Note: the PDK is modified. The flow below ran on ASAP7 with modified .lib files, in which the cells' delays, pin capacitances and power were randomly rescaled. The results are therefore not those of the original ASAP7. The other PDK files (.lef, .gds, wire RC) are unchanged.

## src/rtl/uart_ctrl_pkg.sv

```systemverilog
// Shared definitions for the UART transmit arbiter.
//   - FSM state encoding (3 bits; 4 bits when the tag states are built)
//   - TAG_NIBBLE: upper nibble of the per-grant tag byte
//   - next_ptr(): round-robin pointer advance modulo the requester count
// Optional feature macro: UART_TX_ARB_TAG_EN adds the tag states.
package uart_ctrl_pkg;

  localparam int IDX_W = 3;
  localparam logic [3:0] TAG_NIBBLE = 4'hA;

`ifdef UART_TX_ARB_TAG_EN
  localparam int ST_W = 4;
`else
  localparam int ST_W = 3;
`endif

  typedef enum logic [ST_W-1:0] {
    ST_IDLE      = ST_W'(0),
    ST_ARB       = ST_W'(1),
    ST_LOAD      = ST_W'(2),
    ST_WAIT_ACT  = ST_W'(3),
    ST_WAIT_DONE = ST_W'(4),
    ST_GAP       = ST_W'(5)
`ifdef UART_TX_ARB_TAG_EN
    ,
    ST_TAG_LOAD      = ST_W'(6),
    ST_TAG_WAIT_ACT  = ST_W'(7),
    ST_TAG_WAIT_DONE = ST_W'(8),
    ST_TAG_GAP       = ST_W'(9)
`endif
  } state_t;

  // Index following idx, wrapping to 0 after the last requester.
  function automatic logic [IDX_W-1:0] next_ptr(input logic [IDX_W-1:0] idx,
                                                input int num_req);
    logic [IDX_W-1:0] nxt_s;
    if (int'(idx) + 1 >= num_req) begin
      nxt_s = '0;
    end else begin
      nxt_s = idx + IDX_W'(1);
    end
    return nxt_s;
  endfunction

endpackage

```

## src/rtl/uart_tx_arbiter_rr_arbiter.sv

```systemverilog
// rr_arbiter: combinational round-robin picker.
//   req   : request vector
//   ptr   : index with highest priority this round
//   grant : one-hot of the first requester at or after ptr (wrapping)
//   idx   : binary index of grant
//   any   : at least one request present
// Optional feature macro UART_TX_ARB_TAG_EN has no effect on this module.
module rr_arbiter
  import uart_ctrl_pkg::*;
#(
  parameter int NUM_REQ = 4
) (
  input  logic [NUM_REQ-1:0] req,
  input  logic [IDX_W-1:0]   ptr,
  output logic [NUM_REQ-1:0] grant,
  output logic [IDX_W-1:0]   idx,
  output logic               any
);

  // Rotating a doubled copy puts the pointer's requester at bit 0.
  logic [2*NUM_REQ-1:0] dbl_s;
  logic                 found_s;

  assign dbl_s = {req, req} >> ptr;

  // Find the first set bit of the rotated vector and map it back to an index.
  always_comb begin
    int pos_s;
    idx     = '0;
    found_s = 1'b0;
    pos_s   = 0;
    for (int k = 0; k < NUM_REQ; k++) begin
      pos_s   = int'(ptr) + k;
      pos_s   = (pos_s >= NUM_REQ) ? (pos_s - NUM_REQ) : pos_s;
      idx     = (dbl_s[k] && !found_s) ? IDX_W'(pos_s) : idx;
      found_s = found_s | dbl_s[k];
    end
  end

  assign any   = |req;
  assign grant = any ? ({{(NUM_REQ-1){1'b0}}, 1'b1} << idx) : '0;

endmodule

```

## src/rtl/uart_tx_arbiter.sv

```systemverilog
// uart_tx_arbiter: round-robin sharing of one 8N1 UART transmitter among
// NUM_REQ byte-stream requesters. A grant lasts until the message's last
// byte or MAX_BURST bytes, then rotates.
// Ports:
//   clk, rst_n            clock, asynchronous active-low reset
//   in_req/in_req_byte/in_req_last   per-requester byte offer (bytes flattened)
//   out_req_ack           one-cycle pulse when a requester's byte is taken
//   out_grant             one-hot current owner, 0 when idle
//   out_tx_data_valid/out_tx_byte    load strobe and byte to the transmitter
//   in_tx_active/in_tx_complete      transmitter busy / frame-done status
//   out_timeout           sticky: transmitter never went active after a load
// Optional feature macro UART_TX_ARB_TAG_EN: each grant is preceded by a tag
// byte {TAG_NIBBLE, 1'b0, grant index}, not acked and not burst-counted.
module uart_tx_arbiter
  import uart_ctrl_pkg::*;
#(
  parameter int NUM_REQ        = 4,
  parameter int MAX_BURST      = 16,
  parameter int TIMEOUT_CYCLES = 4096
) (
  input  logic                 clk,
  input  logic                 rst_n,
  input  logic [NUM_REQ-1:0]   in_req,
  input  logic [8*NUM_REQ-1:0] in_req_byte,
  input  logic [NUM_REQ-1:0]   in_req_last,
  output logic [NUM_REQ-1:0]   out_req_ack,
  output logic [NUM_REQ-1:0]   out_grant,
  output logic                 out_tx_data_valid,
  output logic [7:0]           out_tx_byte,
  input  logic                 in_tx_active,
  input  logic                 in_tx_complete,
  output logic                 out_timeout
);

  localparam int TO_W = $clog2(TIMEOUT_CYCLES + 1);
  localparam logic [TO_W-1:0] TIMEOUT_C   = TO_W'(TIMEOUT_CYCLES);
  localparam logic [7:0]      MAX_BURST_C = 8'(MAX_BURST);

`ifdef UART_TX_ARB_TAG_EN
  localparam state_t FIRST_LOAD_ST = ST_TAG_LOAD;
`else
  localparam state_t FIRST_LOAD_ST = ST_LOAD;
`endif

  state_t             state_r;
  logic [NUM_REQ-1:0] grant_r;
  logic [IDX_W-1:0]   grant_idx_r;
  logic [IDX_W-1:0]   ptr_r;
  logic [7:0]         burst_r;
  logic               last_q_r;
  logic [TO_W-1:0]    to_cnt_r;
  logic [7:0]         tx_byte_r;
  logic               tx_valid_r;
  logic [NUM_REQ-1:0] ack_r;
  logic               timeout_r;

  logic [NUM_REQ-1:0] arb_grant_s;
  logic [IDX_W-1:0]   arb_idx_s;
  logic               arb_any_s;
  logic [7:0]         sel_byte_s;
  logic               sel_last_s;
  logic               sel_req_s;
  logic [7:0]         burst_inc_s;

  rr_arbiter #(
    .NUM_REQ(NUM_REQ)
  ) u_rr_arbiter (
    .req  (in_req),
    .ptr  (ptr_r),
    .grant(arb_grant_s),
    .idx  (arb_idx_s),
    .any  (arb_any_s)
  );

  // Granted requester's byte/last/req, and the saturating burst increment.
  always_comb begin
    sel_byte_s = 8'd0;
    sel_last_s = 1'b0;
    for (int i = 0; i < NUM_REQ; i++) begin
      sel_byte_s = sel_byte_s | (in_req_byte[i*8 +: 8] & {8{grant_r[i]}});
      sel_last_s = sel_last_s | (in_req_last[i] & grant_r[i]);
    end
    sel_req_s   = |(in_req & grant_r);
    burst_inc_s = (burst_r == 8'hFF) ? 8'hFF : (burst_r + 8'd1);
  end

  // Scheduler FSM; all outputs are registered here.
  always_ff @(posedge clk or negedge rst_n) begin
    if (!rst_n) begin
      state_r     <= ST_IDLE;
      grant_r     <= '0;
      grant_idx_r <= '0;
      ptr_r       <= '0;
      burst_r     <= 8'd0;
      last_q_r    <= 1'b0;
      to_cnt_r    <= '0;
      tx_byte_r   <= 8'd0;
      tx_valid_r  <= 1'b0;
      ack_r       <= '0;
      timeout_r   <= 1'b0;
    end else begin
      // Strobes are single-cycle unless re-asserted below.
      tx_valid_r <= 1'b0;
      ack_r      <= '0;
      case (state_r)
        ST_IDLE: begin
          state_r <= (|in_req) ? ST_ARB : ST_IDLE;
        end
        ST_ARB: begin
          if (arb_any_s) begin
            grant_r     <= arb_grant_s;
            grant_idx_r <= arb_idx_s;
            burst_r     <= 8'd0;
            state_r     <= FIRST_LOAD_ST;
          end else begin
            state_r <= ST_IDLE;
          end
        end
        ST_LOAD: begin
          if (sel_req_s) begin
            tx_byte_r  <= sel_byte_s;
            tx_valid_r <= 1'b1;
            ack_r      <= grant_r;
            last_q_r   <= sel_last_s;
            to_cnt_r   <= TO_W'(1);
            state_r    <= ST_WAIT_ACT;
          end else begin
            // Requester withdrew: hand the turn on.
            grant_r <= '0;
            ptr_r   <= next_ptr(grant_idx_r, NUM_REQ);
            state_r <= ST_IDLE;
          end
        end
        ST_WAIT_ACT: begin
          if (in_tx_active) begin
            state_r <= ST_WAIT_DONE;
          end else if (to_cnt_r >= TIMEOUT_C) begin
            timeout_r <= 1'b1;
            grant_r   <= '0;
            ptr_r     <= next_ptr(grant_idx_r, NUM_REQ);
            state_r   <= ST_IDLE;
          end else begin
            to_cnt_r <= to_cnt_r + TO_W'(1);
          end
        end
        ST_WAIT_DONE: begin
          state_r <= in_tx_complete ? ST_GAP : ST_WAIT_DONE;
        end
        ST_GAP: begin
          // Loading again before complete drops would be missed by the transmitter.
          if (!in_tx_complete) begin
            burst_r <= burst_inc_s;
            if (last_q_r || (burst_inc_s == MAX_BURST_C)) begin
              grant_r <= '0;
              ptr_r   <= next_ptr(grant_idx_r, NUM_REQ);
              state_r <= ST_IDLE;
            end else begin
              state_r <= ST_LOAD;
            end
          end
        end
`ifdef UART_TX_ARB_TAG_EN
        ST_TAG_LOAD: begin
          tx_byte_r  <= {TAG_NIBBLE, 1'b0, grant_idx_r};
          tx_valid_r <= 1'b1;
          to_cnt_r   <= TO_W'(1);
          state_r    <= ST_TAG_WAIT_ACT;
        end
        ST_TAG_WAIT_ACT: begin
          if (in_tx_active) begin
            state_r <= ST_TAG_WAIT_DONE;
          end else if (to_cnt_r >= TIMEOUT_C) begin
            timeout_r <= 1'b1;
            grant_r   <= '0;
            ptr_r     <= next_ptr(grant_idx_r, NUM_REQ);
            state_r   <= ST_IDLE;
          end else begin
            to_cnt_r <= to_cnt_r + TO_W'(1);
          end
        end
        ST_TAG_WAIT_DONE: begin
          state_r <= in_tx_complete ? ST_TAG_GAP : ST_TAG_WAIT_DONE;
        end
        ST_TAG_GAP: begin
          state_r <= in_tx_complete ? ST_TAG_GAP : ST_LOAD;
        end
`endif
        default: begin
          grant_r <= '0;
          state_r <= ST_IDLE;
        end
      endcase
    end
  end

  assign out_req_ack       = ack_r;
  assign out_grant         = grant_r;
  assign out_tx_data_valid = tx_valid_r;
  assign out_tx_byte       = tx_byte_r;
  assign out_timeout       = timeout_r;

endmodule

```

## config.mk

```make
export PLATFORM = asap7
export DESIGN_NAME = uart_tx_arbiter
export DESIGN_NICKNAME = d
export VERILOG_FILES = /design/src/rtl/uart_ctrl_pkg.sv /design/src/rtl/uart_tx_arbiter_rr_arbiter.sv /design/src/rtl/uart_tx_arbiter.sv
export SDC_FILE = /design/constraint.sdc
export NUM_CORES = 1
export LEC_CHECK = 0
export ABC_AREA = 1
export BUFFER_PORTS_ARGS = -buffer_cell BUFx2_ASAP7_75t_R
export CORE_UTILIZATION = 57
export CORNER = TC
export CTS_CLUSTER_DIAMETER = 50
export DETAILED_ROUTE_END_ITERATION = 6
export PLACE_DENSITY = 0.82
export SYNTH_ARGS = -nofsm -noshare
export SYNTH_HDL_FRONTEND = slang
export SYNTH_SLANG_ARGS = --single-unit
export TC_NLDM_LIB_FILES = /design/modified/asap7sc7p5t_AO_RVT_TT_nldm_211120.lib /design/modified/asap7sc7p5t_INVBUF_RVT_TT_nldm_220122.lib /design/modified/asap7sc7p5t_OA_RVT_TT_nldm_211120.lib /design/modified/asap7sc7p5t_SIMPLE_RVT_TT_nldm_211120.lib /design/modified/asap7sc7p5t_SEQ_RVT_TT_nldm_220123.lib
```

## constraint.sdc

```tcl
# times in ps, capacitances in fF
create_clock -name clk -period 465 [get_ports clk]
set_input_delay 23.25 -clock clk [delete_from_list [all_inputs] [get_ports clk]]
set_output_delay 23.25 -clock clk [all_outputs]
set_load 2 [all_outputs]
```

## asap7_excerpts/config.mk

```make
# Some lines of asap7/config.mk
# A value set with ?= is a default, which the design's own settings replace.
export DONT_USE_CELLS          = *x1p*_ASAP7* *xp*_ASAP7*
export DONT_USE_CELLS          += SDF* ICG*
export PLACE_DENSITY ?= 0.60
export MIN_ROUTING_LAYER       ?= M2
export MIN_CLK_ROUTING_LAYER   ?= M4
export MAX_ROUTING_LAYER       ?= M7
```

## asap7_excerpts/tech.lef

```lef
# Some lines of asap7/lef/asap7_tech_1x_201209.lef
LAYER M2
  TYPE ROUTING ;
  DIRECTION HORIZONTAL ;
  WIDTH 0.018 ;
  PITCH 0.045 0.036 ;
END M2
LAYER M3
  TYPE ROUTING ;
  DIRECTION VERTICAL ;
  PITCH 0.036 ;
  WIDTH 0.018 ;
END M3
LAYER M4
  TYPE ROUTING ;
  DIRECTION HORIZONTAL ;
  PITCH 0.048 ;
  WIDTH 0.024 ;
END M4
LAYER M5
  TYPE ROUTING ;
  DIRECTION VERTICAL ;
  PITCH 0.048 ;
  WIDTH 0.024 ;
END M5
LAYER M6
  TYPE ROUTING ;
  DIRECTION HORIZONTAL ;
  PITCH 0.064 ;
  WIDTH 0.032 ;
END M6
LAYER M7
  TYPE ROUTING ;
  DIRECTION VERTICAL ;
  PITCH 0.064 ;
  WIDTH 0.032 ;
  TYPE ROUTING ;
  DIRECTION VERTICAL ;
END M7
# Some lines of asap7/lef/asap7sc7p5t_28_R_1x_220121a.lef
SITE asap7sc7p5t
  CLASS CORE ;
  SIZE 0.054 BY 0.270 ;
END asap7sc7p5t
```

## asap7_excerpts/setRC.tcl

```tcl
# Some lines of asap7/setRC.tcl
# kohm/um and fF/um, for estimates until the routed wires are extracted.
set_layer_rc -layer M2 -resistance 4.62311E-02 -capacitance 1.84542E-01
set_layer_rc -layer M3 -resistance 3.63251E-02 -capacitance 1.53955E-01
set_layer_rc -layer M4 -resistance 2.03083E-02 -capacitance 1.89434E-01
set_layer_rc -layer M5 -resistance 1.93005E-02 -capacitance 1.71593E-01
set_layer_rc -layer M6 -resistance 1.18619E-02 -capacitance 1.76146E-01
set_layer_rc -layer M7 -resistance 1.25311E-02 -capacitance 1.47030E-01
set_wire_rc -signal -resistance 3.23151E-02 -capacitance 1.73323E-01
set_wire_rc -clock -resistance 5.13971E-02 -capacitance 1.44549E-01
```

## asap7_excerpts/modified/cells.lib

```liberty
/* Modified .lib (not the original ASAP7 values) */
/* Excerpt of the modified library that the flow read. It holds, for a selection of cell families,
   the type with the most total area after synthesis (run 1). It also covers part of the worst setup
   path after synthesis (run 1). Some of that path's arcs have their delay table, with only the
   index points near the path's slews and loads. Where several tables fit an arc's edges, the
   slowest sets its delay; tables that set no delay on this path are left out. Further tables are
   examples, with their first few index points only. All files have the units and conditions of the
   first. Everything else is left out. */
/* /design/modified/asap7sc7p5t_AO_RVT_TT_nldm_211120.lib (modified) */
library (asap7sc7p5t_AO_RVT_TT_nldm_211120) {
  delay_model : table_lookup;
  capacitive_load_unit (1,ff);
  leakage_power_unit : "1pW";
  time_unit : "1ps";
  voltage_unit : "1V";
  nom_voltage : 0.7;
  lu_table_template (delay_template_7x7_x1) {
    variable_1 : input_net_transition;
    variable_2 : total_output_net_capacitance;
  }
  cell (AO21x1_ASAP7_75t_R) {
    area : 0.08748;
    leakage_power () {
      value : 127.4;
    }
    pin (Y) {
      direction : output;
      function : "(A1 * A2) + (B)";
      max_capacitance : 46.08;
    }
    pin (A1) {
      direction : input;
      capacitance : 0.494862;
    }
    pin (A2) {
      direction : input;
      capacitance : 0.507318;
    }
    pin (B) {
      direction : input;
      capacitance : 0.507956;
    }
  }
  cell (AOI21x1_ASAP7_75t_R) {
    area : 0.11664;
    pin (Y) {
      direction : output;
      function : "(!A1 * !B) + (!A2 * !B)";
      max_capacitance : 23.04;
      timing () {
        related_pin : "B";
        timing_sense : negative_unate;
        timing_type : combinational;
        when : "(A1 * !A2)";
        cell_rise (delay_template_7x7_x1) {
          index_1 ("10, 20");
          index_2 ("0.36, 0.72, 1.44, 2.88, 5.76, 11.52, 23.04");
          values ( \
            "11.2321, 12.812, 16.0232, 22.2489, 34.4729, 58.8152, 107.293", \
            "14.254, 16.2199, 19.5362, 25.6904, 37.9546, 62.3613, 110.789" \
          );
        }
      }
    }
    pin (A1) {
      direction : input;
      capacitance : 0.990143;
    }
    pin (A2) {
      direction : input;
      capacitance : 0.857327;
    }
    pin (B) {
      direction : input;
      capacitance : 1.00959;
    }
  }
}
/* /design/modified/asap7sc7p5t_INVBUF_RVT_TT_nldm_220122.lib (modified) */
library (asap7sc7p5t_INVBUF_RVT_TT_nldm_211120) {
  lu_table_template (delay_template_7x7_x1) {
    variable_1 : input_net_transition;
    variable_2 : total_output_net_capacitance;
  }
  cell (BUFx2_ASAP7_75t_R) {
    area : 0.0729;
    leakage_power () {
      value : 147.34;
    }
    pin (Y) {
      direction : output;
      function : "A";
      max_capacitance : 92.16;
      timing () {
        related_pin : "A";
        timing_sense : positive_unate;
        timing_type : combinational;
        cell_rise (delay_template_7x7_x1) {
          index_1 ("5, 10");
          index_2 ("1.44, 2.88, 5.76");
          values ( \
            "18.3388, 21.9293, 28.3994", \
            "20.2639, 23.7789, 30.3676" \
          );
        }
      }
    }
    pin (A) {
      direction : input;
      capacitance : 0.518251;
    }
  }
  cell (INVx1_ASAP7_75t_R) {
    area : 0.04374;
    leakage_power () {
      value : 68.5528;
    }
    pin (Y) {
      direction : output;
      function : "!A";
      max_capacitance : 46.08;
    }
    pin (A) {
      direction : input;
      capacitance : 0.762511;
    }
  }
  cell (INVx4_ASAP7_75t_R) {
    area : 0.08748;
    pin (Y) {
      direction : output;
      function : "!A";
      max_capacitance : 184.32;
      timing () {
        related_pin : "A";
        timing_sense : negative_unate;
        timing_type : combinational;
        cell_fall (delay_template_7x7_x1) {
          index_1 ("20, 40, 80");
          index_2 ("2.88, 5.76, 11.52");
          values ( \
            "13.9499, 18.808, 26.2853", \
            "18.2701, 25.0632, 35.1235", \
            "23.784, 33.1865, 47.1521" \
          );
        }
      }
    }
    pin (A) {
      direction : input;
      capacitance : 2.87383;
    }
  }
}
/* /design/modified/asap7sc7p5t_OA_RVT_TT_nldm_211120.lib (modified) */
library (asap7sc7p5t_OA_RVT_TT_nldm_211120) {
  lu_table_template (delay_template_7x7_x1) {
    variable_1 : input_net_transition;
    variable_2 : total_output_net_capacitance;
  }
  power_lut_template (power_template_7x7_x1) {
    variable_1 : input_transition_time;
    variable_2 : total_output_net_capacitance;
  }
  cell (OAI21x1_ASAP7_75t_R) {
    area : 0.11664;
    leakage_power () {
      value : 205.925;
    }
    pin (Y) {
      direction : output;
      function : "(!A1 * !A2) + (!B)";
      max_capacitance : 46.08;
      timing () {
        related_pin : "A2";
        timing_sense : negative_unate;
        timing_type : combinational;
        cell_fall (delay_template_7x7_x1) {
          index_1 ("20, 40, 80");
          index_2 ("0.72, 1.44");
          values ( \
            "10.8967, 13.2281", \
            "13.7809, 16.5972", \
            "17.5447, 21.3137" \
          );
        }
      }
      internal_power () {
        related_pin : "B";
        when : "(!A1 * A2)";
        rise_power (power_template_7x7_x1) {
          index_1 ("5, 10, 20");
          index_2 ("0.72, 1.44");
          values ( \
            "0.251612, 0.254314", \
            "0.244283, 0.249177", \
            "0.241098, 0.242528" \
          );
        }
      }
    }
    pin (A1) {
      direction : input;
      capacitance : 1.44612;
    }
    pin (A2) {
      direction : input;
      capacitance : 1.23825;
    }
    pin (B) {
      direction : input;
      capacitance : 1.6259;
    }
  }
}
/* /design/modified/asap7sc7p5t_SIMPLE_RVT_TT_nldm_211120.lib (modified) */
library (asap7sc7p5t_SIMPLE_RVT_TT_nldm_211120) {
  lu_table_template (delay_template_7x7_x1) {
    variable_1 : input_net_transition;
    variable_2 : total_output_net_capacitance;
  }
  power_lut_template (power_template_7x7_x1) {
    variable_1 : input_transition_time;
    variable_2 : total_output_net_capacitance;
  }
  cell (AND2x2_ASAP7_75t_R) {
    area : 0.08748;
    leakage_power () {
      value : 218.688;
    }
    pin (Y) {
      direction : output;
      function : "(A * B)";
      max_capacitance : 92.16;
      timing () {
        related_pin : "A";
        timing_sense : positive_unate;
        timing_type : combinational;
        cell_rise (delay_template_7x7_x1) {
          index_1 ("5, 10, 20");
          index_2 ("1.44, 2.88");
          values ( \
            "33.3567, 39.5077", \
            "35.436, 41.5684", \
            "39.3989, 45.5207" \
          );
        }
      }
    }
    pin (A) {
      direction : input;
      capacitance : 0.536492;
    }
    pin (B) {
      direction : input;
      capacitance : 0.584217;
    }
  }
  cell (NAND2x1_ASAP7_75t_R) {
    area : 0.08748;
    leakage_power () {
      value : 154.188;
    }
    pin (Y) {
      direction : output;
      function : "(!A) + (!B)";
      max_capacitance : 46.08;
      internal_power () {
        related_pin : "B";
        rise_power (power_template_7x7_x1) {
          index_1 ("5, 10, 20");
          index_2 ("0.72, 1.44, 2.88");
          values ( \
            "0.16675, 0.173383, 0.178755", \
            "0.16019, 0.165387, 0.171398", \
            "0.1537, 0.157654, 0.163644" \
          );
        }
      }
    }
    pin (A) {
      direction : input;
      capacitance : 1.0991;
    }
    pin (B) {
      direction : input;
      capacitance : 1.09927;
    }
  }
  cell (NAND3x2_ASAP7_75t_R) {
    area : 0.2916;
    pin (Y) {
      direction : output;
      function : "(!A) + (!B) + (!C)";
      max_capacitance : 92.16;
      timing () {
        related_pin : "B";
        timing_sense : negative_unate;
        timing_type : combinational;
        cell_rise (delay_template_7x7_x1) {
          index_1 ("20, 40");
          index_2 ("5.76, 11.52");
          values ( \
            "25.4746, 36.5535", \
            "32.5639, 43.6563" \
          );
        }
      }
    }
    pin (A) {
      direction : input;
      capacitance : 2.93466;
    }
    pin (B) {
      direction : input;
      capacitance : 2.86865;
    }
    pin (C) {
      direction : input;
      capacitance : 2.64698;
    }
  }
  cell (NOR2x1_ASAP7_75t_R) {
    area : 0.08748;
    leakage_power () {
      value : 97.6547;
    }
    pin (Y) {
      direction : output;
      function : "(!A * !B)";
      max_capacitance : 46.08;
    }
    pin (A) {
      direction : input;
      capacitance : 1.1015;
    }
    pin (B) {
      direction : input;
      capacitance : 1.1189;
    }
  }
  cell (NOR2x2_ASAP7_75t_R) {
    area : 0.1458;
    pin (Y) {
      direction : output;
      function : "(!A * !B)";
      max_capacitance : 92.16;
      timing () {
        related_pin : "B";
        timing_sense : negative_unate;
        timing_type : combinational;
        cell_rise (delay_template_7x7_x1) {
          index_1 ("10, 20, 40, 80");
          index_2 ("2.88, 5.76");
          values ( \
            "18.2802, 26.4824", \
            "22.7342, 30.9385", \
            "29.1039, 39.6876", \
            "37.6746, 52.0697" \
          );
        }
      }
    }
    pin (A) {
      direction : input;
      capacitance : 2.12387;
    }
    pin (B) {
      direction : input;
      capacitance : 2.25591;
    }
  }
  cell (OR3x1_ASAP7_75t_R) {
    area : 0.08748;
    leakage_power () {
      value : 150.155;
    }
    pin (Y) {
      direction : output;
      function : "(A) + (B) + (C)";
      max_capacitance : 46.08;
      timing () {
        related_pin : "A";
        timing_sense : positive_unate;
        timing_type : combinational;
        cell_rise (delay_template_7x7_x1) {
          index_1 ("5, 10");
          index_2 ("0.72, 1.44, 2.88");
          values ( \
            "16.3648, 20.1289, 27.2823", \
            "18.4259, 22.1829, 29.3476" \
          );
        }
      }
    }
    pin (A) {
      direction : input;
      capacitance : 0.774877;
    }
    pin (B) {
      direction : input;
      capacitance : 0.724511;
    }
    pin (C) {
      direction : input;
      capacitance : 0.724886;
    }
  }
  cell (TIEHIx1_ASAP7_75t_R) {
    area : 0.04374;
    leakage_power () {
      value : 1.2188;
    }
    pin (H) {
      direction : output;
      function : "1";
    }
  }
  cell (XNOR2x2_ASAP7_75t_R) {
    area : 0.16038;
    leakage_power () {
      value : 269.652;
    }
    pin (Y) {
      direction : output;
      function : "(A * B) + (!A * !B)";
      max_capacitance : 92.16;
      timing () {
        related_pin : "A";
        timing_sense : positive_unate;
        timing_type : combinational;
        when : "B";
        cell_rise (delay_template_7x7_x1) {
          index_1 ("5, 10, 20");
          index_2 ("1.44, 2.88");
          values ( \
            "39.1022, 45.7012", \
            "41.1639, 47.7621", \
            "45.1782, 51.7545" \
          );
        }
      }
    }
    pin (A) {
      direction : input;
      capacitance : 0.894843;
    }
    pin (B) {
      direction : input;
      capacitance : 0.86512;
    }
  }
}
/* /design/modified/asap7sc7p5t_SEQ_RVT_TT_nldm_220123.lib (modified) */
library (asap7sc7p5t_SEQ_RVT_TT_nldm_220123) {
  lu_table_template (delay_template_7x7) {
    variable_1 : input_net_transition;
    variable_2 : total_output_net_capacitance;
  }
  power_lut_template (passive_power_template_7x1) {
    variable_1 : input_transition_time;
  }
  cell (DFFASRHQNx1_ASAP7_75t_R) {
    area : 0.37908;
    leakage_power () {
      value : 372.236;
    }
    pin (QN) {
      direction : output;
      function : "IQN";
      max_capacitance : 46.08;
      timing () {
        related_pin : "CLK";
        timing_sense : non_unate;
        timing_type : rising_edge;
        cell_rise (delay_template_7x7) {
          index_1 ("5, 10, 20");
          index_2 ("5.76, 11.52, 23.04");
          values ( \
            "83.8552, 109.59, 158.354", \
            "85.6887, 111.424, 160.187", \
            "89.2488, 115.006, 163.604" \
          );
        }
      }
    }
    pin (CLK) {
      direction : input;
      capacitance : 0.435125;
      internal_power () {
        when : "(!D * !RESETN * !SETN * !QN)";
        rise_power (passive_power_template_7x1) {
          index_1 ("5, 10, 20");
          values ( \
            "0.205601, 0.203363, 0.199606" \
          );
        }
      }
    }
    pin (D) {
      direction : input;
      capacitance : 0.527978;
    }
    pin (RESETN) {
      direction : input;
      capacitance : 0.695403;
    }
    pin (SETN) {
      direction : input;
      capacitance : 1.01468;
    }
    ff (IQN,IQNN) {
      clear : "!SETN";
      clocked_on : "CLK";
      next_state : "!D";
      preset : "!RESETN";
    }
  }
}
```

Results with the modified .lib:
### Cells and area after synthesis (run 1), for the excerpt's cell types

Instances and area:

| cell type | number | area (um^2) |
|---|---|---|
| DFFASRHQNx1 | 47 | 17.817 |
| NAND2x1 | 50 | 4.374 |
| OAI21x1 | 27 | 3.149 |
| AO21x1 | 30 | 2.624 |
| INVx1 | 50 | 2.187 |
| NOR2x1 | 23 | 2.012 |
| AOI21x1 | 16 | 1.866 |
| NOR2x2 | 7 | 1.021 |
| BUFx2 | 6 | 0.437 |
| OR3x1 | 5 | 0.437 |
| XNOR2x2 | 2 | 0.321 |
| NAND3x2 | 1 | 0.292 |
| AND2x2 | 2 | 0.175 |
| INVx4 | 1 | 0.087 |
| TIEHIx1 | 1 | 0.044 |
| other types (17) | 78 | 9.200 |
| all cells | 346 | 46.044 |

### Cell delays on the worst setup path before layout (run 1)

Ideal clock, no wire load.

| start of the path | value |
|---|---|
| path kind | register -> register |
| launch clock arrival | 0.0 ps |

Arcs:

| cell type | arc | transitions | input slew (ps) | load (fF) | arc delay (ps) |
|---|---|---|---|---|---|
| DFFASRHQNx1 | CLK to QN | rise to rise | 0.0 | 7.02 | 87.7 |
| INVx3 | A to Y | rise to fall | 78.0 | 4.34 | 32.7 |
| NAND3x2 | B to Y | fall to rise | 37.5 | 8.04 | 36.1 |
| OAI21x1 | A2 to Y | rise to fall | 46.6 | 1.01 | 15.6 |
| AOI21x1 | B to Y | fall to rise | 17.1 | 5.94 | 37.7 |
| INVx4 | A to Y | rise to fall | 68.8 | 6.27 | 32.0 |
| NOR2x2 | B to Y | fall to rise | 36.4 | 5.24 | 36.3 |
| OAI21x1 | A2 to Y | rise to fall | 46.6 | 1.01 | 15.6 |
| AOI21x1 | B to Y | fall to rise | 18.7 | 0.53 | 14.7 |

| at the end point | value |
|---|---|
| arrival time | 308.4 ps |
| data required time | 435.3 ps |
| setup slack | 126.9 ps |

Results with the modified .lib:
==> out/qor.yml, run 1 <==
outcome: "complete, no violations"
nets: 497
ir_drop_mv: 2.546
hold_class: "in2async"
max_slew.worst_pin.slew_ps: 212.5
n_antenna_cell: 0
die_w_um: 10.99
fill_cells: 432
required_ps: 522
clock_skew_ps: 6.930
cts.sinks: 47
start_util_pct: 59.81
io_pins: 62
postCtsSetupBuffers: 0
synth_top_area_share_pct: 38.70
wl_um: 858
hold_viol_final: 0
maxSlewViolCount: 0
synth-seq-cells: 47
r2r_start: "state_r[2]$_DFFE_PN0P_"
rrSetupSlack_ps: 79
critPathArrivalTime_ps: 443
grt_pass1_wl_um: 1403
tns_ps: 0
yosysUniqueCellTypes: 32
insertion_delay_ps: 60
synth_flop_cell: "DFFASRHQNx1"
core-area_um2: 76.98
m4_usage_pct: 2.346
m4_length_um: 80
globalRoute.busiestLayer: "M2"
total_power_mw: 0.4768
worstSetupEndpoint: "to_cnt_r[2]$_DFFE_PN0P_"
rr_worst_depth: 6
ant_nets: 0
synth_area_leaders: "DFFASRHQNx1, NAND2x1, OAI21x1"
cts_inserted_buffers: 5
htreeDepth: 2
dieHeight_um: 10.99
via_count: 3361
clock.fmax_ghz: 2.592
grt_overflow: 0
final_common_cell: "BUFx2"
yosysSeqAreaShare_pct: 38.70
drc: 0
worstReg2RegEnd: "to_cnt_r[2]$_DFFE_PN0P_"
setup_viol: 0
worstSetupPathType: "reg2reg"
fp-row-count: 32
cp_max_fo: 16
gr-usage-all-layers_pct: 8.740
post_cts_resized: 0
clk_pin_slew_worst_paths_ps: 45
place_ws_ps: 84.27
gr-usage-m3_pct: 18.11
areaGrowthSynthToFinish_pct: 17.76
cp-end-kind: "flop"
hold_buffers: 2
post_drt_via_cell_ratio: 6.488
netlist_area_um2: 46.04
drtPass1Iterations: 3
drive_gt1_share_pct: 26.87
rsz0062_at_grt: "no"
grt_pass1_vias: 3189
drtIter0Drc: 78
async_flop_share_pct: 100.0
clk_path_buf_depth: 2
tritoncts: "built"
leakage_nw: 47.80
cts-root-buf: "BUFx2"
period_needed_ps: 385.8
postSynthAreaPerCell_um2: 0.1331
grt_max_degree: 48
slew_headroom_pct: 33.61
fin_crit_sh_pct: 82.96
synth_area_leader_cell: "DFFASRHQNx1"
place.port_buffers: 61
final_cell_mix: "BUFx2, INVx1, NAND2x1"
maxCapViolCount: 0
yosysWarnings: 1
wl_m2_um: 316
dp_hpwl_um: 673.6
place_congestion: 0.5264
postSynthCellCount: 346
finalWorstSetupSlack_ps: 79.24
post_drt_wl_per_cell_um: 1.656
crit_path_start: "state_r[2]$_DFFE_PN0P_"
cp-start-kind: "flop"
wl_m3_um: 432
grt_use_m2_pct: 19.70
power.density_nw_per_um2: 8793
die-area_um2: 120.7
[layout make-up]
class                           instances  area, um2  share of cell area, %
Clock buffer                            6     0.4374                 0.8067
Clock inverter                          2     0.1166                 0.2151
Inverter                               62      2.989                  5.512
Multi-Input combinational cell        224      24.09                  44.42
Sequential cell                        47      17.82                  32.86
Tap cell                               64      1.866                  3.442
Tie cell                               47      2.056                  3.791
Timing Repair Buffer                   66      4.855                  8.954
[worst min-delay path by stage]
stage,from,end,slack (ps)
4_1_cts,in_req_byte[11],out_tx_byte[3]$_DFFE_PN0P_,14
6_report,rst_n,out_tx_byte[5]$_DFFE_PN0P_,11
3_5_place_dp,to_cnt_r[6]$_DFFE_PN0P_,to_cnt_r[6]$_DFFE_PN0P_,64
5_1_grt,in_req_byte[11],out_tx_byte[3]$_DFFE_PN0P_,10
3_3_place_gp,to_cnt_r[6]$_DFFE_PN0P_,to_cnt_r[6]$_DFFE_PN0P_,63
2_1_floorplan,rst_n,burst_r[0]$_DFFE_PN0P_,0.8
[synthesized netlist by cell type, drive strengths merged, types with 2 or more instances]
cell type and instances:
XNOR2 2, AND2 2, NAND2 52, OA21 19, OR3 5, OAI22 2
AOI21 16, NAND3 11, NOR2 30, BUF 12, OR4 2, AO22 20
AO21 30, INV 62, DFFASRHQN 47, OAI21 27, AOI211 2
[logic make-up after synthesis]
group | synth area share, %
AND/OR/NAND/NOR | 23.37
flip-flops | 38.70
buffers and inverters | 8.898
XOR/XNOR | 1.045
other | 0.09500
AO/OA/AOI/OAI | 27.90
[worst max-delay path, stage by stage (launching register included)]
cell and delay, ps:
DFFASRHQNx1 106, INVx2 37, OR3x1 53, NOR2x2 62, INVx3 70, NAND2x1 32
NOR2x1 22
[registers in the layout (all words and copies together) (netlist names)]
signal	count
to_cnt_r	13
burst_r	8
out_tx_byte	8
out_grant	4
out_req_ack	4
state_r	3
grant_idx_r	2
ptr_r	2
last_q_r	1
out_timeout	1
out_tx_data_valid	1
[per-layer routing]
layer	up-vias	part of all wire, %
M6	0	0
M5	0	3.4
M4	36	9.3
M3	206	50
M7	-	0
M1	1290	-
M2	1829	37
[metrics by stage]
step	std cells	area (um2)	util (%)	hold WS, ps
after floorplan	392	48.06	-	0.8177
after global placement	508	53.52	69.53	62.74
after detailed placement	508	53.52	69.53	64.46
after CTS	518	54.22	70.44	13.67
after global routing	518	54.22	70.44	10.16
final	518	54.22	70.44	11.22
[power by group]
group          internal (mW)  switching [mW]  total [mW]
combinational         0.0848           0.193       0.278
sequential             0.106          0.0445       0.150
clock                 0.0112          0.0371      0.0482
total                  0.202           0.275       0.477
Note: power is estimated with default switching activity, not from simulation.
==> run 2: changes to the inputs <==
==> constraint.sdc (replaced) <==
# times in ps, capacitances in fF
create_clock -name clk -period 360 [get_ports clk]
set_input_delay 18 -clock clk [delete_from_list [all_inputs] [get_ports clk]]
set_output_delay 18 -clock clk [all_outputs]
set_load 2 [all_outputs]
Results with the modified .lib:
==> out/qor.yml, run 2 (same netlist as run 1, synthesis figures left out) <==
drtPass1Iterations: 4
clk_pin_slew_worst_paths_ps: 44
drive_gt1_share_pct: 28.60
gr-usage-all-layers_pct: 8.654
maxSlewViolCount: 0
fin_crit_sh_pct: 96.75
clk_path_buf_depth: 2
cp_max_fo: 7
grt_pass1_vias: 3125
core-area_um2: 76.98
ir_drop_mv: 3.573
via_count: 3292
nets: 508
wl_m2_um: 307
areaGrowthSynthToFinish_pct: 20.49
cts-root-buf: "BUFx2"
hold_viol_final: 0
n_antenna_cell: 0
tritoncts: "built"
final_common_cell: "BUFx2"
post_cts_resized: 0
leakage_nw: 50.19
slowest_delay_ps: 89
cts.sinks: 47
grt_max_degree: 48
ant_nets: 0
required_ps: 408
period_needed_ps: 348.3
m4_length_um: 73
largest_reg_flops: 13
cp-end-kind: "flop"
htreeDepth: 2
rsz0062_at_grt: "no"
grt_pass1_wl_um: 1393
start_util_pct: 59.81
post_drt_via_cell_ratio: 6.223
fill_cells: 417
tns_ps: 0
dp_hpwl_um: 662.2
dieHeight_um: 10.99
clock_skew_ps: 7.479
final_cell_mix: "BUFx2, INVx1, NAND2x1"
clock.fmax_ghz: 2.871
cts_inserted_buffers: 5
path_cells: "INVx3 -> NOR2x2 -> NAND2x1 -> NOR2x2 -> INVx3 -> NAND2x2 -> NOR2x1 -> AO21x1"
wl_um: 829
regMostFlops: "to_cnt_r"
fp-row-count: 32
die_w_um: 10.99
hold_class: "in2async"
cp-start-kind: "flop"
worstSetupPathType: "reg2reg"
insertion_delay_ps: 60
wl_m3_um: 415
die-area_um2: 120.7
rr_worst_depth: 8
drtIter0Drc: 14
drc: 0
io_pins: 62
power.density_nw_per_um2: 11510
total_power_mw: 0.6387
max_slew.worst_pin.slew_ps: 210.0
maxCapViolCount: 0
critical_path.slowest_cell: "DFFASRHQNx1"
setup_viol: 0
slew_headroom_pct: 34.38
outcome: "complete, no violations"
critPathArrivalTime_ps: 397
post_drt_wl_per_cell_um: 1.567
place.port_buffers: 61
place_congestion: 0.5357
final_util_pct: 72.06
grt_overflow: 0
==> run 2: metal layers <==
layer	vias to the layer above	GRT usage (%)	part of all wire [%]
M1	1312	-	-
M2	1762	19.85	37
M4	38	1.982	8.8
M6	0	0	0
M7	-	0	0
M5	0	2.743	3.9
M3	180	17.68	50
==> run 2: metrics by stage <==
step | std cells | setup slack, ps | cell area (um2) | hold slack (ps)
2_1_floorplan | 392 | 21.94 | 48.06 | -4.432
3_3_place_gp | 518 | 21.41 | 54.46 | 60.66
3_5_place_dp | 518 | 14.21 | 54.46 | 63.60
4_1_cts | 528 | 10.07 | 55.39 | 9.444
5_1_grt | 529 | 0.8482 | 55.48 | 6.700
6_report | 529 | 11.70 | 55.48 | 5.605
==> run 2: critical path, delay by kind of cell, from the launching register on <==
family          cells  cell delay [ps]
compound gates      1               21
buf+inv             2               75
flops               1               89
simple gates        5              149
==> run 2: layout make-up <==
| type | instances | area (um2) | share of cell area (%) |
|---|---|---|---|
| Clock inverter | 1 | 0.07290 | 0.1314 |
| Sequential cell | 47 | 17.82 | 32.12 |
| Tap cell | 64 | 1.866 | 3.364 |
| Timing Repair Buffer | 77 | 5.876 | 10.59 |
| Clock buffer | 7 | 0.7144 | 1.288 |
| Inverter | 62 | 2.989 | 5.388 |
| Tie cell | 47 | 2.056 | 3.706 |
| Multi-Input combinational cell | 224 | 24.09 | 43.42 |
==> run 2: what timing repair did <==
| action | in CTS | in global routing |
|---|---|---|
| setup endpoints to repair | 0 | 4 |
| hold buffers | 2 | 0 |
| hold endpoints to repair | 49 | 0 |
| setup buffers | 0 | 1 |
==> run 2: power breakdown <==
part           total [mW]  leakage [nW]  switching [mW]  internal (mW)
Clock              0.0736         0.987          0.0468         0.0267
Sequential          0.177          9.26          0.0401          0.137
Combinational       0.388          39.9           0.267          0.121
==> run 2: worst paths after layout <==
| kind | slack (ps) | to | start |
|---|---|---|---|
| min in group clk | 11 | out_tx_byte[1]$_DFFE_PN0P_ | in_req_byte[9] |
| worst max register to register | 12 | burst_r[1]$_DFFE_PN0P_ | state_r[1]$_DFFE_PN0P_ |
| worst min register to register | 61 | to_cnt_r[6]$_DFFE_PN0P_ | to_cnt_r[6]$_DFFE_PN0P_ |
| worst max-delay path | 12 | burst_r[1]$_DFFE_PN0P_ | state_r[1]$_DFFE_PN0P_ |
| max in group asynchronous | 309 | burst_r[3]$_DFFE_PN0P_ | rst_n |
| worst min-delay path | 6 | out_tx_byte[5]$_DFFE_PN0P_ | rst_n |
==> run 3: changes to the inputs <==
--- a/config.mk
+++ b/config.mk
@@ -12,6 +12,8 @@
 export CTS_CLUSTER_DIAMETER = 50
 export DETAILED_ROUTE_END_ITERATION = 6
 export PLACE_DENSITY = 0.82
+export RECOVER_POWER = 25
+export REMOVE_ABC_BUFFERS = 1
 export SYNTH_ARGS = -nofsm -noshare
 export SYNTH_HDL_FRONTEND = slang
 export SYNTH_SLANG_ARGS = --single-unit
Results with the modified .lib:
==> out/qor.yml, run 3 (same netlist as run 1, synthesis figures left out) <==
outcome: "complete, no violations"
fp-row-count: 32
insertion_delay_ps: 61
final_cell_mix: "BUFx2, INVx1, NAND2x1"
period_needed_ps: 347.2
cp-end-kind: "flop"
final_util_pct: 71.69
cp_max_fo: 6
drc: 0
power.density_nw_per_um2: 11380
rrSetupSlack_ps: 13
holdWs_ps: 2.865
largest_reg_flops: 13
areaGrowthSynthToFinish_pct: 19.85
n_antenna_cell: 0
dieHeight_um: 10.99
clk_path_buf_depth: 2
required_ps: 404
cp-start-kind: "flop"
core-area_um2: 76.98
dp_cells: 518
grt_pass1_wl_um: 1415
place_congestion: 0.5159
cts_inserted_buffers: 5
drtIter0Drc: 63
maxCapViolCount: 0
multiInputGateArea_um2: 24.09
drtPass1Iterations: 3
hold_viol_final: 0
clock_skew_ps: 6.769
maxSlewViolCount: 0
wl_um: 833
cts-root-buf: "BUFx2"
htreeDepth: 2
io_pins: 62
post_drt_wl_per_cell_um: 1.575
total_power_mw: 0.6281
ant_nets: 0
post_drt_via_cell_ratio: 6.265
start_util_pct: 59.81
post_cts_resized: 0
max_slew.worst_pin.slew_ps: 210.7
cts.sinks: 47
via_count: 3314
clk_pin_slew_worst_paths_ps: 44
grt_overflow: 0
fin_crit_sh_pct: 96.45
tritoncts: "built"
worstSetupPathType: "reg2reg"
slew_headroom_pct: 34.17
grt_max_degree: 48
finalNonFillerCells: 529
fill_cells: 419
critPathArrivalTime_ps: 391
die_w_um: 10.99
area.sequential_um2: 17.82
die-area_um2: 120.7
tns_ps: 0
hold_class: "in2async"
final_common_cell: "BUFx2"
grt_pass1_vias: 3194
dp_hpwl_um: 657
leakage_nw: 49.61
gr-usage-all-layers_pct: 8.714
ir_drop_mv: 3.648
place.port_buffers: 61
rsz0062_at_grt: "no"
nets: 508
clock.fmax_ghz: 2.880
setup_viol: 0
regMostFlops: "to_cnt_r"
drive_gt1_share_pct: 28.60
==> run 3: changes by cell type in the layout (fill, tap and decap cells not counted), sizes merged <==
cell / previous run / this run
INV: 63 / 65
BUF: 84 / 82
==> run 3: what timing repair did <==
item                                    4_1_cts  5_1_grt
hold buffers                                  2        0
hold endpoints to repair                     49        0
endpoints found under the setup margin        0        2
setup buffers                                 0        1
==> run 3: through the flow <==
step	setup WS [ps]	instance area [um2]
4_1_cts	8.114	55.10
3_3_place_gp	20.10	54.40
2_1_floorplan	-55.03	46.95
6_report	12.79	55.19
3_5_place_dp	10.72	54.40
5_1_grt	3.343	55.19
==> run 3: layer usage <==
layer	global-route usage [%]	part of all wire [%]	routed length [um]
M7	0	0	0
M6	0	0	0
M5	2.503	3.7	31
M4	1.982	8.5	71
M3	18.14	50	418
M2	19.80	37	311
==> run 3: critical path: stages, from the launching register on <==
cell and delay (ps):
DFFASRHQNx1 93, NOR2x2 35, NAND2x1 24, OR3x1 52, NOR2x1 34, NAND2x1 38, AO21x1 41, OAI21x1 9
==> run 3: report_power, final <==
part	switching, mW	leakage [nW]	internal [mW]
clock	0.0487	0.608	0.0133
sequential	0.0419	9.26	0.137
combinational	0.267	39.7	0.121
total	0.357	49.6	0.271
==> run 3: path summary, 6_finish.rpt <==
check / startpoint / to / cells past startpoint
min in group clk: in_req_byte[31] / out_tx_byte[7]$_DFFE_PN0P_ / 4
worst max-delay path: burst_r[1]$_DFFE_PN0P_ / burst_r[4]$_DFFE_PN0P_ / 7
worst max register to register: burst_r[1]$_DFFE_PN0P_ / burst_r[4]$_DFFE_PN0P_ / 7
max in group asynchronous: rst_n / out_grant[3]$_DFFE_PN0P_ / 2
worst min-delay path: rst_n / out_tx_byte[4]$_DFFE_PN0P_ / 2
worst min register to register: to_cnt_r[6]$_DFFE_PN0P_ / to_cnt_r[6]$_DFFE_PN0P_ / 1
==> run 3: cell type report <==
cell class | count | area share (%)
clock inverters | 3 | 0.3435
repair buffers | 77 | 10.54
clock buffers | 5 | 0.6605
flip-flops and latches | 47 | 32.29
tie cells | 47 | 3.725
well taps | 64 | 3.382
inverters | 62 | 5.416
multi-input cells | 224 | 43.65
